<file path="config.mk">
export PLATFORM = ihp-sg13g2
export DESIGN_NAME = mem_stage
export DESIGN_NICKNAME = d
export VERILOG_FILES = /design/src/rtl/mips_abb_pkg.sv /design/src/rtl/mem_align.sv /design/src/rtl/mem_stage.sv
export SDC_FILE = /design/constraint.sdc
export NUM_CORES = 1
export LEC_CHECK = 0
export BUFFER_PORTS_ARGS = -buffer_cell sg13g2_buf_2
export CAP_MARGIN = 25
export CORE_AREA = 18 18 270 273
export DETAILED_ROUTE_END_ITERATION = 10
export DIE_AREA = 0 0 288 291
export SLEW_MARGIN = 20
export SYNTH_ARGS = -nofsm -noshare
export SYNTH_HDL_FRONTEND = slang
export SYNTH_HIERARCHICAL = 1
export SYNTH_SLANG_ARGS = --single-unit
</file>
<file path="constraint.sdc">
create_clock -name cpu_clk -period 2.3 [get_ports cpu_clk]
set_input_delay 0.115 -clock cpu_clk [delete_from_list [all_inputs] [get_ports cpu_clk]]
set_output_delay 0.115 -clock cpu_clk [all_outputs]
set_load 0.01 [all_outputs]
</file>
<file path="src/rtl/mips_abb_pkg.sv">
// Shared MIPS pipeline types: register/word widths, stack stop encoding, MEM-stage enums.
package mips_abb_pkg;

  localparam int unsigned REG_ADDR_W = 5;
  localparam int unsigned WORD_W     = 32;
  localparam int unsigned BE_W       = 4;

  typedef logic [REG_ADDR_W-1:0] reg_addr;
  typedef logic [WORD_W-1:0]     reg_word;
  typedef logic [WORD_W-1:0]     instr_addr;
  typedef logic [BE_W-1:0]       byte_en;

  localparam reg_word ZERO   = '0;
  localparam logic    STOP   = 1'b1;
  localparam logic    NOSTOP = 1'b0;

  typedef enum logic [3:0] {
    NONE, LB, LBU, LH, LHU, LW, SB, SH, SW
  } memop_t;

  typedef enum logic [1:0] {
    IDLE, BUSY, DONE
  } mem_state_t;

endpackage

</file>
<file path="src/rtl/mem_align.sv">
// Byte-lane steering for data memory: byte enables, store replication, load extension.
// With MEM_ALIGN_CHECK_EN defined, flags halfword/word accesses that are not naturally aligned.
module mem_align
  import mips_abb_pkg::*;
(
  input  memop_t     op,
  input  logic [1:0] lane,
  input  reg_word    wdata,
  input  reg_word    rdata,
  output byte_en     be,
  output reg_word    wdata_rep,
  output reg_word    ldata,
  output logic       is_load,
  output logic       is_store,
  output logic       misalign
);

  logic [7:0]  byte_sel;
  logic [15:0] half_sel;

  always_comb begin
    byte_sel  = rdata[7:0];
    half_sel  = lane[1] ? rdata[31:16] : rdata[15:0];
    be        = '0;
    wdata_rep = wdata;
    ldata     = rdata;
    is_load   = 1'b0;
    is_store  = 1'b0;
    misalign  = 1'b0;

    unique case (lane)
      2'd0:    byte_sel = rdata[7:0];
      2'd1:    byte_sel = rdata[15:8];
      2'd2:    byte_sel = rdata[23:16];
      default: byte_sel = rdata[31:24];
    endcase

    unique case (op)
      LB, LBU, SB: be = byte_en'(4'b0001 << lane);
      LH, LHU, SH: be = byte_en'(4'b0011 << {lane[1], 1'b0});
      LW, SW:      be = 4'b1111;
      default:     be = '0;
    endcase

    unique case (op)
      SB:      wdata_rep = {4{wdata[7:0]}};
      SH:      wdata_rep = {2{wdata[15:0]}};
      default: wdata_rep = wdata;
    endcase

    unique case (op)
      LB:      ldata = {{24{byte_sel[7]}}, byte_sel};
      LBU:     ldata = {24'd0, byte_sel};
      LH:      ldata = {{16{half_sel[15]}}, half_sel};
      LHU:     ldata = {16'd0, half_sel};
      default: ldata = rdata;
    endcase

    is_load  = (op == LB) || (op == LBU) || (op == LH) || (op == LHU) || (op == LW);
    is_store = (op == SB) || (op == SH) || (op == SW);

`ifdef MEM_ALIGN_CHECK_EN
    misalign = (((op == LH) || (op == LHU) || (op == SH)) && lane[0]) ||
               (((op == LW) || (op == SW)) && (lane != 2'b00));
`else
    misalign = 1'b0;
`endif
  end

endmodule

</file>
<file path="src/rtl/mem_stage.sv">
// MIPS MEM stage: IDLE/BUSY/DONE access FSM, request holding registers, load buffer, flush drop.
// Optional MEM_ALIGN_CHECK_EN raises mem_o_adel/mem_o_ades for misaligned halfword/word accesses.
module mem_stage
  import mips_abb_pkg::*;
(
  input  logic      cpu_clk,
  input  logic      cpu_rst,
  input  logic      mem_i_rfwe,
  input  reg_addr   mem_i_rfwa,
  input  instr_addr mem_i_pc,
  input  reg_word   mem_i_alures,
  input  memop_t    mem_i_memop,
  input  reg_word   mem_i_wdata,
  input  logic      mem_i_flush,
  input  logic      stall_i,
  output logic      mem_o_rfwe,
  output reg_addr   mem_o_rfwa,
  output reg_word   mem_o_res,
  output instr_addr mem_o_pc,
  output logic      stallreq_mem,
  output logic      dm_req,
  output logic      dm_we,
  output byte_en    dm_be,
  output reg_word   dm_addr,
  output reg_word   dm_wdata,
  input  logic      dm_ack,
  input  reg_word   dm_rdata,
  output logic      mem_o_adel,
  output logic      mem_o_ades
);

  mem_state_t state_q, state_d;
  memop_t     op_q;
  reg_word    addr_q, wdata_q, ldbuf_q;
  byte_en     be_q;
  logic       we_q, rfwe_q, drop_q, drop_d;
  reg_addr    rfwa_q;
  instr_addr  pc_q;
  logic       start, capture;

  memop_t     al_op;
  logic [1:0] al_lane;
  byte_en     al_be;
  reg_word    al_wdata, al_ldata;
  logic       al_is_load, al_is_store, al_misalign;

  // In IDLE the incoming instruction is steered; afterwards the held request is.
  assign al_op   = (state_q == IDLE) ? mem_i_memop : op_q;
  assign al_lane = (state_q == IDLE) ? mem_i_alures[1:0] : addr_q[1:0];

  mem_align u_align (
    .op        (al_op),
    .lane      (al_lane),
    .wdata     (mem_i_wdata),
    .rdata     (ldbuf_q),
    .be        (al_be),
    .wdata_rep (al_wdata),
    .ldata     (al_ldata),
    .is_load   (al_is_load),
    .is_store  (al_is_store),
    .misalign  (al_misalign)
  );

  always_ff @(posedge cpu_clk) begin
    if (cpu_rst) begin
      state_q <= IDLE;
      op_q    <= NONE;
      addr_q  <= ZERO;
      wdata_q <= ZERO;
      be_q    <= '0;
      we_q    <= 1'b0;
      rfwe_q  <= 1'b0;
      rfwa_q  <= '0;
      pc_q    <= ZERO;
      ldbuf_q <= ZERO;
      drop_q  <= 1'b0;
    end else begin
      state_q <= state_d;
      drop_q  <= drop_d;
      if (start) begin
        op_q    <= mem_i_memop;
        addr_q  <= mem_i_alures;
        wdata_q <= al_wdata;
        be_q    <= al_be;
        we_q    <= al_is_store;
        rfwe_q  <= mem_i_rfwe;
        rfwa_q  <= mem_i_rfwa;
        pc_q    <= mem_i_pc;
      end
      if (capture) ldbuf_q <= dm_rdata;
    end
  end

  // Next state and all stage outputs; reset forces every output to its idle value.
  always_comb begin
    state_d      = state_q;
    drop_d       = drop_q;
    start        = 1'b0;
    capture      = 1'b0;
    stallreq_mem = 1'b0;
    dm_req       = 1'b0;
    dm_we        = 1'b0;
    dm_be        = '0;
    dm_addr      = ZERO;
    dm_wdata     = ZERO;
    mem_o_rfwe   = 1'b0;
    mem_o_rfwa   = '0;
    mem_o_res    = ZERO;
    mem_o_pc     = ZERO;
    mem_o_adel   = 1'b0;
    mem_o_ades   = 1'b0;

    if (!cpu_rst) begin
      unique case (state_q)
        IDLE: begin
          drop_d = 1'b0;
          if (!mem_i_flush) begin
            mem_o_rfwa = mem_i_rfwa;
            mem_o_res  = mem_i_alures;
            mem_o_pc   = mem_i_pc;
            if (mem_i_memop == NONE) begin
              mem_o_rfwe = mem_i_rfwe;
            end else if (al_misalign) begin
              mem_o_adel = al_is_load;
              mem_o_ades = al_is_store;
            end else begin
              start        = 1'b1;
              stallreq_mem = 1'b1;
              state_d      = BUSY;
            end
          end
        end
        BUSY: begin
          // The bus is never abandoned: a flush only marks the result for dropping.
          dm_req       = 1'b1;
          dm_we        = we_q;
          dm_be        = be_q;
          dm_addr      = {addr_q[31:2], 2'b00};
          dm_wdata     = wdata_q;
          stallreq_mem = 1'b1;
          if (mem_i_flush) drop_d = 1'b1;
          if (dm_ack) begin
            capture = 1'b1;
            state_d = DONE;
          end
        end
        DONE: begin
          if (!(drop_q || mem_i_flush)) begin
            mem_o_rfwe = rfwe_q && al_is_load;
            mem_o_rfwa = rfwa_q;
            mem_o_res  = al_is_load ? al_ldata : addr_q;
            mem_o_pc   = pc_q;
          end
          state_d = ((stall_i == STOP) && !mem_i_flush) ? DONE : IDLE;
        end
        default: state_d = IDLE;
      endcase
    end
  end

endmodule

</file>
# Word level (Yosys, flattened, before mapping)
# Cells that the tools add are included.
[totals]
in_bits = 143
regBits = 146
[classes]
n_mux = 51
reduce_logical = 19
n_eq_ne = 16
shifts = 2
[ops]
columns = ["cell", "count"]
rows = [
  ["2-to-1 mux 32 bit", 11],
  ["one-hot mux 32 bit (2 select lines)", 3],
  ["one-hot mux 32 bit (4 select lines)", 1],
  ["one-hot mux 8 bit (3 select lines)", 1],
  ["2-to-1 mux 1 bit", 17],
  ["== test 4 x 3 -> 1 bit, second input constant", 4],
  ["2-to-1 mux 16 bit", 1],
  ["2-to-1 mux 5 bit", 3],
  ["2-to-1 mux 4 bit", 3],
  ["one-hot mux 4 bit (3 select lines)", 1],
  ["2-to-1 mux 2 bit", 5],
  ["one-hot mux 5 bit (2 select lines)", 1],
  ["== test 4 x 2 -> 1 bit, second input constant", 2],
  ["inequality test 2 bit, second input constant", 4],
  ["logical OR 1 bit", 7],
  ["one-hot mux 1 bit (2 select lines)", 3],
  ["one-hot mux 2 bit (3 select lines)", 1],
  ["OR reduction 3 bit", 2],
  ["== test 2 x 1 -> 1 bit, second input constant", 2],
  ["== test 2 bit, second input constant", 2],
  ["== test 4 x 1 -> 1 bit, second input constant", 1],
  ["== test 4 bit, second input constant", 1],
  ["logical NOT 2 bit", 2],
  ["logical NOT 4 bit", 1],
  ["8 further kinds", 9],
]

# Longest topological paths before layout
# Gate-level depths: netlist (run 1).
[depth]
ltp_word = 11
ltp_mapped = 14
depth_no_buf = 10

# By module
# The synthesis (run 1) kept the hierarchy.
[modules_own_cells]
columns = ["mod", "seq_area_each_um2", "instances", "cells_per_inst", "area_per_inst_um2"]
rows = [
  ["mem_stage", 7152.4, 1, 1022, 16594.5],
  ["mem_align", 0.0, 1, 201, 2240.4],
]

# Least setup slack after synthesis (run 1)
# OpenSTA, ideal clock, no wires.
[synth_path]
path_type = "register to output"
startpoint = "reg state_q[1]"
endpoint = "out mem_o_res[21]"
slack_ps = 448
t_arrival_ps = 1737
required_ps = 2185
stages_incl_launch_ff = 14
cell_sequence = "dfrbpq_1 -> buf_16 -> nor2_1 -> buf_1 -> mux2_1 -> buf_8 -> mux4_1 -> nor2_1 -> nor4_2 -> buf_8 -> a21o_1 -> mux2_1 -> nand3_1 -> a21oi_1"
[synth_rtl]
columns = ["element", "line_no", "source"]
rows = [
  ["start: declaration", "mem_stage.sv:32", "mem_state_t state_q, state_d;"],
  ["start signal: assignment", "mem_stage.sv:78", "state_q <= state_d;"],
  ["logical NOT 2 bit *", "mem_stage.sv:49", "assign al_lane = (state_q == IDLE) ? mem_i_alures[1:0] : addr_q[1:0];"],
  ["2-to-1 mux 2 bit *", "mem_stage.sv:49", ""],
  ["net al_lane[1]", "mem_stage.sv:42", "logic [1:0] al_lane;"],
  ["== test 2 bit (tied with other cells)", "mem_align.sv:31", "unique case (lane)"],
  ["one-hot mux 8 bit (3 select lines)", "mem_align.sv:31", ""],
  ["one-hot mux 32 bit (4 select lines) *", "mem_align.sv:51", "unique case (op)"],
  ["net al_ldata[21]", "mem_stage.sv:44", "reg_word al_wdata, al_ldata;"],
  ["2-to-1 mux 32 bit *", "mem_stage.sv:151", "mem_o_res = al_is_load ? al_ldata : addr_q;"],
  ["2-to-1 mux 32 bit *", "mem_stage.sv:148", "if (!(drop_q || mem_i_flush)) begin"],
  ["one-hot mux 32 bit (2 select lines) *", "mem_stage.sv:114", "unique case (state_q)"],
  ["2-to-1 mux 32 bit *", "mem_stage.sv:113", "if (!cpu_rst) begin"],
  ["end: declaration", "mem_stage.sv:18", "output reg_word mem_o_res,"],
]
# The timed path passes the listed nets; every way through them passes the cells marked *.

# Worst setup path in the final report (run 1)
[layout_path]
startpoint = "reg state_q[0]"
endpoint = "out mem_o_res[6]"
[layout_rtl]
columns = ["element", "line_no", "source"]
rows = [
  ["logical NOT 2 bit *", "mem_stage.sv:48", "assign al_op = (state_q == IDLE) ? mem_i_memop : op_q;"],
  ["2-to-1 mux 4 bit *", "mem_stage.sv:48", ""],
  ["net al_op[1]", "mem_stage.sv:41", "memop_t al_op;"],
  ["== test 4 x 3 -> 1 bit (tied with other cells)", "mem_align.sv:51", ""],
  ["one-hot mux 32 bit (4 select lines) *", "mem_align.sv:51", ""],
  ["net al_ldata[6]", "mem_stage.sv:44", ""],
  ["2-to-1 mux 32 bit *", "mem_stage.sv:151", ""],
  ["2-to-1 mux 32 bit *", "mem_stage.sv:148", ""],
  ["one-hot mux 32 bit (2 select lines) *", "mem_stage.sv:114", ""],
  ["2-to-1 mux 32 bit *", "mem_stage.sv:113", ""],
]
# Marks and branches as above.

==> key figures, run 1 <==
Critical path
  • Critical Path Source Type: flip-flop
  • Critical path fanouts, max: 7
  • CP Cell Sequence: nor2_2 > buf_8 > mux2_2 > buf_1 > or2_1 > a22oi_1 > o21ai_1 > nor2b_2 > o21ai_1 > mux2_1 > nand3_1 > a21oi_1 > buf_2
  • CP peak stage delay: ~0.21 ns
  • CP max stage cell: mux2_2
  • CP endpoint kind: output pin
  • Most used cell along the critical path: o21ai_1
  • Worst Path Required: approximately 2.2 ns
  • CP Class: flip-flop to output pin
  • Data arrival, critical path: between 2 and 2.5 ns

Die
  • Die area: approximately 84000 sq um
  • Row cnt: 67
  • Initial core utilization: 0.296
  • Die X: 288 um
  • Top Ports: roughly 290
  • N_taps: 0
  • DIE HEIGHT: between 200 and 300 um
  • Core area: between 60000 and 70000 sq um

Yosys
  • Largest area contributor in the netlist: dfrbpq_1
  • Synthesized area: between 15000 and 20000 sq um
  • Post-synthesis xor/xnor area fraction: 0.000771
  • Flop and latch count out of synthesis: 146
  • Ys flop type: dfrbpq_1
  • Area share of the largest cell type after synthesis: 0.380
  • Post-synthesis sequential area ratio: 0.380
  • Mapped Cells: approximately 1200
  • Main combinational cell family by area after synthesis: simple AND/OR/NAND/NOR gates
  • Simple-Gate Fraction of Synth Area: 0.252
  • Main area contributors after synthesis: dfrbpq_1, mux2_1, nor2b_1
  • Compound-Gate Fraction of Synth Area: 0.113
  • Cell variety after synth: 32
  • Syn Area/Cell: between 15 and 20 sq um
  • Mux cell area share after synthesis: 0.167
  • Yosys warning count: 4

Cells and area
  • Utilization after layout: 0.405
  • Area delta synth->final: 36.9%
  • Most frequent cells in the layout: buf_2, nor2b_1, buf_1
  • Layout filler cell count: between 4000 and 5000
  • ANT cells: 0
  • Final #Nets: 2004
  • Commonest non-fill, non-tap cell in the layout: buf_2
  • Share of post-route cells with drive strength above 1: 0.209

Drt
  • Number of routed nets with antenna violations: 0
  • Drt pass-1 iters: 5
  • WL per Instance: between 20 and 30 um
  • Post-route DRC: 0
  • Routed WL: between 50 and 60 mm
  • Vias/cell: roughly 5.5
  • Iter 0 DRT Violations: between 400 and 500
  • Routed vias: about 10000

Status
  • Status: finished, violations left
  • Failing checks: fanout limit

Global routing
  • GRT Total Usage: 0.0802
  • Vias in the first global route: ~11000
  • Largest net degree at the start of global routing: 17
  • First-pass GRT wire length: approximately 78 mm
  • Initial antenna violation count: 0
  • GRT Residual Overflow: 0

Timing
  • Setup violations, final: 0
  • Final max-slew violation count: 0
  • Setup Skew: 0.00529 ns
  • Post-Route Setup TNS: 0 ns
  • Fmax: approximately 0.44 GHz
  • Tmin final: between 2 and 2.5 ns
  • Fin crit share: 0.980
  • Worst-margin pin slew: ~0.42 ns
  • Final Hold Vio Count: 0
  • Pins over their fanout limit: 1
  • Slew headroom: 0.831
  • RSZ-0062 raised after global routing: yes

CTS
  • CTS tree: done
  • Clk sink count: around 150
  • Clock Path Buffers: 3
  • CTS buffer count: 49
  • Worst skew pair latency: 0.37 ns
  • Clock-pin slew on the worst setup and hold paths: 0.03 ns
  • H-tree levels: 5
  • Root Buffer Master: buf_8

Place
  • Buffers on Ports: about 280
  • Gpl congestion: 0.578
  • Detailed Place HPWL: 41.6 mm

Power and ir drop
  • Max VDD drop: between 0.005 and 0.006 V
  • Power Density: approximately 300 nW/um^2
  • Leak: 2530 nW

Run
  • Number of max-cap violations: 0

Worst hold path
  • Worst Hold Class: primary input to flip-flop
==> cells by family (layout without fill, tap and decap cells) <==
logic type,Yosys count,count (layout)
DFF,146,146
muxes,169,169
buffers and inverters,150,654
AOI/OAI and AO/OA,219,219
and+or+nand+nor,535,535
xor gates and xnor gates,1,1
other,3,149
==> critical path: cells and delay by family, from the launching register on <==
family | cells | cell delay, ns
compound gates | 4 | 0.47
simple gates | 4 | 0.43
mux | 2 | 0.35
buf+inv | 3 | 0.33
flops | 1 | 0.20
==> cell type report <==
cell class	count	area (sq um)	area share
clock inverters	14	76.2	0.00295
clock buffers	49	1500	0.0583
multi-input cells	924	10100	0.392
repair buffers	570	5750	0.223
inverters	21	116	0.00450
flip-flops and latches	146	7150	0.277
tie cells	149	1080	0.0419
==> metrics by stage <==
stage | std cells | power (mW) | hold slack (ns) | setup slack, ns | area, sq um
2_1_floorplan | 1369 | 4.32 | 0.215 | 0.448 | 19900
5_1_grt | 1873 | 8.03 | 0.00139 | -0.107 | 25800
4_1_cts | 1861 | 7.77 | 0.00295 | 0.00153 | 25500
3_5_place_dp | 1694 | 4.57 | 0.286 | 0.0952 | 22200
3_3_place_gp | 1694 | 4.55 | 0.288 | 0.193 | 22200
6_report | 1873 | 7.76 | 0.0310 | 0.0470 | 25800
==> sequential cells by signal, indices dropped and copies added, names as in the netlist, 2 cells and up <==
signal and flops:
pc_q 32, addr_q 32, wdata_q 32, op_q 4, be_q 4, ldbuf_q 32, state_q 2, rfwa_q 5
==> path summary, 6_finish.rpt <==
path | start | to | slack (ns) | depth (start not counted)
worst max-delay path | state_q[0]$_SDFFE_PP0P_ | mem_o_res[6] | 0.05 | 13
worst min-delay path | mem_i_pc[18] | pc_q[18]$_SDFFE_PP0P_ | 0.03 | 3
worst max register to register | state_q[0]$_SDFFE_PP0P_ | wdata_q[22]$_SDFFE_PP0P_ | 0.46 | 10
worst min register to register | op_q[3]$_SDFFE_PP0P_ | op_q[3]$_SDFFE_PP0P_ | 0.31 | 2
==> where the power goes <==
part	internal, mW	switching, mW	total, mW
logic	0.575	0.501	1.08
registers	3.58	0.0481	3.63
clock network	2.08	0.976	3.06
total	6.24	1.53	7.76
==> synth_stat cells, types with 7 or more instances <==
cell,number
o21ai_1,49
buf_2,11
mux2_1,165
a21o_1,21
nor2_1,18
nand2_1,86
a22oi_1,12
dfrbpq_1,146
and2_1,81
nand3_1,103
a221oi_1,7
a21oi_1,130
inv_1,21
buf_8,8
buf_1,98
nor2b_1,218
buf_16,11
==> routing by layer <==
metal | routed length, um | up-vias | global-route usage | share of wire
Metal1 | - | 5395 | - | -
Metal2 | 27300 | 4696 | 0.191 | 0.52
Metal3 | 23900 | 217 | 0.133 | 0.45
Metal4 | 1630 | 2 | 0.00443 | 0.031
Metal5 | 2 | - | 0 | 0.000038
==> timing repair <==
action | in CTS | in global routing
endpoints found under the setup margin | 32 | 48
hold buffers | 95 | 2
gates resized for setup | 25 | 32
pin swaps | 8 | 26
setup buffers | 9 | 11
endpoints found under the hold margin | 95 | 2
Power figures use the tool's default switching activity.
==> run 2: changes to the inputs <==
Settings changed: ABC_CLOCK_PERIOD_IN_PS from default to 2300, GPL_TIMING_DRIVEN from default to 0.
==> run 2 against run 1 <==
The run ends with fanout limit, setup timing unresolved. Sequential share of layout area shrank 1.8 points. Final area grew 6.8%. Combinational power grew 24%. First-iteration DRC count grew 17%. Utilization grew 2.8 points. Register-to-register slack lost 0.28 ns. Critical path type unchanged. Critical endpoint is now mem_o_res[14]. Largest cell class unchanged. Largest power group unchanged. Highest routed layer unchanged.
==> key figures, run 2 (synthesis gave the netlist of run 1 again) <==
Cells and area
  • Fin cells: approximately 2000
  • ANT cells: 0
  • Area delta synth->final: 46.3%
  • Register area: slightly above 7000 sq um
  • Share of post-route cells with drive strength above 1: 0.224
  • Final #Nets: between 2000 and 2500
  • Multi-input logic area: 10200 sq um
  • Commonest non-fill, non-tap cell in the layout: buf_2
  • Most frequent cells in the layout: buf_2, buf_1, nor2b_1
  • Layout filler cell count: 3929
  • Post-route cell area: between 20000 and 30000 sq um

Power and ir drop
  • Power Density: between 200 and 300 nW/um^2
  • Sw Ratio: 0.206
  • P_sw: about 1.7 mW
  • Pint: 6.40 mW
  • Max VDD drop: between 0.009 and 0.01 V
  • Sequential Power Share: 0.450
  • Combinational share of power: 0.167
  • Leak: roughly 2500 nW
  • Clk pwr share: 0.383

Drt
  • Iter 0 DRT Violations: about 580
  • Routed WL: roughly 64 mm
  • Wl on Metal2: ~30 mm
  • Top Layer Used: Metal5
  • Vias/cell: around 5.6
  • Metal4 routed WL: 2.71 mm
  • Metal3 Wirelength: approximately 30 mm
  • Routed vias: 11100
  • Number of routed nets with antenna violations: 0
  • Drt pass-1 iters: 4
  • Post-route DRC: 0
  • WL per Instance: roughly 32 um

Timing
  • Fmax: roughly 0.42 GHz
  • Setup violations, final: 25
  • Pins over their fanout limit: 1
  • Slew headroom: 0.836
  • Final max-slew violation count: 0
  • Setup Skew: ~0.021 ns
  • Final Hold Vio Count: 0
  • Worst-margin pin slew: between 0.4 and 0.5 ns
  • RSZ-0062 raised after global routing: yes
  • PnR worst setup slack: -0.0929 ns
  • Tmin final: 2.39 ns
  • Fin crit share: 1.04

CTS
  • CTS tree: done
  • H-tree levels: 5
  • Root Buffer Master: buf_8
  • Clk sink count: 146
  • Clock Path Buffers: 3
  • Clock-pin slew on the worst setup and hold paths: ~0.030 ns
  • CTS buffer count: 49
  • Worst skew pair latency: ~0.4 ns

Global routing
  • GRT Residual Overflow: 0
  • First-pass GRT wire length: 90.6 mm
  • Initial antenna violation count: 0
  • Largest net degree at the start of global routing: 17
  • GRT Total Usage: 0.0969
  • Vias in the first global route: roughly 11000

Place
  • Gpl congestion: between 0.5 and 0.6
  • Placed insts: approximately 1800
  • Detailed Place HPWL: around 50 mm
  • DP Area: about 23000 sq um
  • Placement Setup Slack: -0.344 ns
  • Buffers on Ports: 280

Die
  • Row cnt: 67
  • Initial core utilization: 0.296
  • Die X: 288 um
  • Top Ports: about 290
  • N_taps: 0
  • Core area: roughly 64000 sq um
  • Die area: ~84000 sq um
  • DIE HEIGHT: just under 300 um

Critical path
  • CP peak stage delay: ~0.20 ns
  • CP Class: flip-flop to output pin
  • Worst Path Required: around 2.2 ns
  • CP Cell Sequence: nor2_2 > buf_8 > buf_8 > mux2_1 > buf_8 > nor2b_2 > a22oi_1 > nor3_2 > buf_8 > buf_16 > buf_16 > buf_1 > a221oi_1 > inv_1 > mux2_1 > nand3_1 > a21oi_1 > buf_2
  • Critical Path Source Type: flip-flop
  • Critical path fanouts, max: 8
  • CP max stage cell: a221oi_1
  • CP endpoint kind: output pin
  • Buf+Inv Stages, Crit Path: 9
  • Data arrival, critical path: 2.28 ns
  • Cell family with most CP delay: buffers and inverters
  • Most used cell along the critical path: buf_8

Worst hold path
  • Worst Hold Class: primary input to flip-flop

Run
  • Number of max-cap violations: 0

Status
  • Status: finished, violations left
  • Failing checks: fanout limit, setup timing
## run 2: cell types whose count changed in the layout (fill, tap and decap cells not counted), moves of 2 or more
cell           delta
nor2b_2           +4
buf_8            +15
a21oi_1          -16
mux2_1            +2
buf_16           +19
nor2b_1           -4
mux2_2            -2
dlygate4sd3_1     +7
nand2_2           +3
a21oi_2          +16
buf_4             -6
nand2_1           -3
buf_1            +58
## run 2: power by group through the flow
stage | registers [mW] | clock network (mW) | logic [mW]
3_3_place_gp | 3.65 | 0 | 0.994
3_5_place_dp | 3.66 | 0 | 1.07
6_report | 3.63 | 3.09 | 1.34
5_1_grt | 3.63 | 3.25 | 1.43
4_1_cts | 3.63 | 3.12 | 1.30
2_1_floorplan | 3.63 | 0 | 0.683
## run 2: area by class of cell
type	instances	area share
multi-input combinational	924	0.371
sequential	146	0.260
timing repair buffer	540	0.213
buffer	122	0.0557
clock buffer	49	0.0546
tie	149	0.0392
inverter	21	0.00421
clock inverter	14	0.00277
## run 2: tightest hold or removal path, cell delays in order
cell and delay, ns:
buf_2 0.07, nor2b_1 0.07, mux2_1 0.10
## run 2: timing repair
| item | 4_1_cts | 5_1_grt |
|---|---|---|
| setup buffers | 42 | 19 |
| pin swaps | 58 | 16 |
| hold endpoints to repair | 102 | 2 |
| resized for setup | 102 | 22 |
| endpoints found under the setup margin | 93 | 59 |
| hold buffers | 102 | 2 |
## run 2: stage by stage
stage	total power [mW]	util	setup TNS, ns	hold slack (ns)
after floorplan	4.32	-	0	0.215
after global placement	4.65	0.352	-1.28	0.278
after detailed placement	4.73	0.364	-11.41	0.282
after CTS	8.04	0.428	-1.77	0.00102
after global routing	8.31	0.433	-6.08	0.0143
final	8.06	0.433	-0.990	0.0288
## run 2: worst paths after layout
path	start	to	slack (ns)	depth (start not counted)
worst max-delay path	state_q[1]$_SDFFE_PP0P_	mem_o_res[14]	-0.09	18
worst min-delay path	mem_i_rfwa[3]	rfwa_q[3]$_SDFFE_PP0P_	0.03	3
worst max register to register	state_q[0]$_SDFFE_PP0P_	addr_q[12]$_SDFFE_PP0P_	0.18	8
worst min register to register	op_q[2]$_SDFFE_PP0P_	op_q[2]$_SDFFE_PP0P_	0.30	2
## run 2: metal layers
| layer | vias to the layer above | GRT usage |
|---|---|---|
| Metal5 | - | 0 |
| Metal4 | 8 | 0.00484 |
| Metal3 | 344 | 0.166 |
| Metal2 | 5131 | 0.223 |
| Metal1 | 5590 | - |
==> run 3: changes to the inputs <==
Settings changed: RECOVER_POWER from default to 100, SKIP_CTS_REPAIR_TIMING from default to 1.
==> run 3 against run 2 <==
The flow still finishes with violations (fanout limit, setup timing). Final area fell by 1.5%. Clock power is essentially flat. Die area is the same. Critical path depth stayed put. Sequential share of layout area increased by 0.40 points. Largest power group unchanged.
==> key figures, run 3 (synthesis gave the netlist of run 1 again) <==
Status
  • Status: finished, violations left
  • Failing checks: fanout limit, setup timing

Place
  • Gpl congestion: around 0.58
  • Buffers on Ports: 280
  • Detailed Place HPWL: ~50 mm
  • Placement Setup Slack: -0.344 ns

Timing
  • Tmin final: ~2.4 ns
  • Fin crit share: 1.04
  • Setup Skew: approximately 0.0084 ns
  • PnR worst setup slack: -0.0920 ns
  • Setup violations, final: 22
  • Worst-margin pin slew: between 0.4 and 0.5 ns
  • Final max-slew violation count: 0
  • Slew headroom: 0.835
  • Pins over their fanout limit: 1
  • Post-Route Setup TNS: -0.902 ns
  • Hold slack: 0.0195 ns
  • Final Hold Vio Count: 0
  • RSZ-0062 raised after global routing: yes
  • Fmax: between 0.4 and 0.5 GHz

Run
  • Number of max-cap violations: 0

Cells and area
  • Final #Nets: between 2000 and 2500
  • ANT cells: 0
  • Area delta synth->final: 44.1%
  • Layout filler cell count: 3983
  • Commonest non-fill, non-tap cell in the layout: buf_2
  • Most frequent cells in the layout: buf_2, nor2b_1, buf_1
  • Share of post-route cells with drive strength above 1: 0.219

Drt
  • Iter 0 DRT Violations: 670
  • Number of routed nets with antenna violations: 0
  • Vias/cell: between 5 and 6
  • Metal4 routed WL: 2.31 mm
  • WL per Instance: approximately 32 um
  • Routed WL: between 60 and 70 mm
  • Metal3 Wirelength: between 20 and 30 mm
  • Drt pass-1 iters: 4
  • Post-route DRC: 0
  • Routed vias: 10900
  • Wl on Metal2: between 30 and 40 mm

Critical path
  • CP endpoint kind: output pin
  • Worst Path Required: roughly 2.2 ns
  • Crit path from: state_q[0]$_SDFFE_PP0P_
  • CP Class: flip-flop to output pin
  • Critical Path Source Type: flip-flop
  • Critical path fanouts, max: 8
  • Worst r2r src: state_q[0]$_SDFFE_PP0P_
  • Data arrival, critical path: approximately 2.3 ns

Die
  • Row cnt: 67
  • Initial core utilization: 0.296
  • N_taps: 0
  • Top Ports: 286
  • Core area: roughly 64000 sq um
  • Die X: around 290 um
  • DIE HEIGHT: between 200 and 300 um
  • Die area: 83800 sq um

Worst hold path
  • Beginning of the worst hold path: mem_i_pc[12]
  • Worst Hold Class: primary input to flip-flop

CTS
  • CTS tree: done
  • H-tree levels: 5
  • Worst skew pair latency: approximately 0.38 ns
  • CTS buffer count: around 50
  • Clock-pin slew on the worst setup and hold paths: ~0.03 ns
  • Root Buffer Master: buf_8
  • Clock Path Buffers: 3
  • Clk sink count: around 150

Global routing
  • Initial antenna violation count: 0
  • Largest net degree at the start of global routing: 17
  • First-pass GRT wire length: 86.9 mm
  • GRT Residual Overflow: 0
  • Vias in the first global route: 10800
  • GRT Total Usage: 0.0936

Power and ir drop
  • Leak: ~2500 nW
  • Max VDD drop: between 0.004 and 0.005 V
  • Power Density: approximately 300 nW/um^2
## run 3: cell types whose count changed in the layout (fill, tap and decap cells not counted), moves of 2 or more
cell,delta
a21oi_1,+2
a21oi_2,-2
buf_1,-10
buf_16,-5
dlygate4sd3_1,-4
nand2_1,+3
nand2_2,-3
nor2b_1,+4
nor2b_2,-4
## run 3: layer usage
layer | part of all wire | track usage | vias to the layer above
Metal1 | - | - | 5547
Metal2 | 0.49 | 0.214 | 5010
Metal3 | 0.47 | 0.163 | 320
Metal4 | 0.037 | 0.00299 | 3
Metal5 | 0.00018 | 0 | -
## run 3: final cells by class
class | instances | area [sq um] | area share
Buffer | 125 | 1570 | 0.0577
Sequential cell | 146 | 7160 | 0.264
Inverter | 21 | 116 | 0.00428
Tie cell | 149 | 1080 | 0.0399
Clock inverter | 14 | 76.2 | 0.00281
Clock buffer | 49 | 1500 | 0.0554
Timing Repair Buffer | 517 | 5460 | 0.201
Multi-Input combinational cell | 924 | 10200 | 0.375
## run 3: through the flow
step                cell area (sq um)  std cells  power, mW  utilization
floorplan                       19900       1369       4.32            -
global placement                22400       1649       4.65        0.352
detailed placement              23200       1752       4.73        0.364
CTS                             24800       1815       7.82        0.389
global route                    27100       1945       8.25        0.426
finish                          27100       1945       8.01        0.426
## run 3: worst paths after layout
kind                                   to  slack (ns)  cells past startpoint
hold / removal      pc_q[12]$_SDFFE_PP0P_        0.02                      3
hold reg to reg       drop_q$_SDFFE_PP0P_        0.29                      2
setup / recovery            mem_o_res[14]       -0.09                     18
setup reg to reg  wdata_q[9]$_SDFFE_PP0P_        0.31                     12
## run 3: power breakdown
group	internal, mW	switching, mW	total, mW
Combinational	0.690	0.595	1.29
Clock	2.08	1.01	3.09
Sequential	3.58	0.0460	3.63
Total	6.35	1.65	8.01
## run 3: worst max-delay path, cell delays in order (launching register included)
cell      delay, ns
dfrbpq_2       0.20
nor2_2         0.07
buf_8          0.09
buf_1          0.07
mux2_1         0.18
buf_8          0.09
nor2_2         0.08
a22oi_1        0.10
nor3_2         0.14
buf_8          0.11
buf_16         0.07
buf_16         0.07
buf_1          0.07
a221oi_1       0.11
inv_1          0.05
mux2_1         0.10
nand3_1        0.08
a21oi_1        0.10
buf_2          0.12
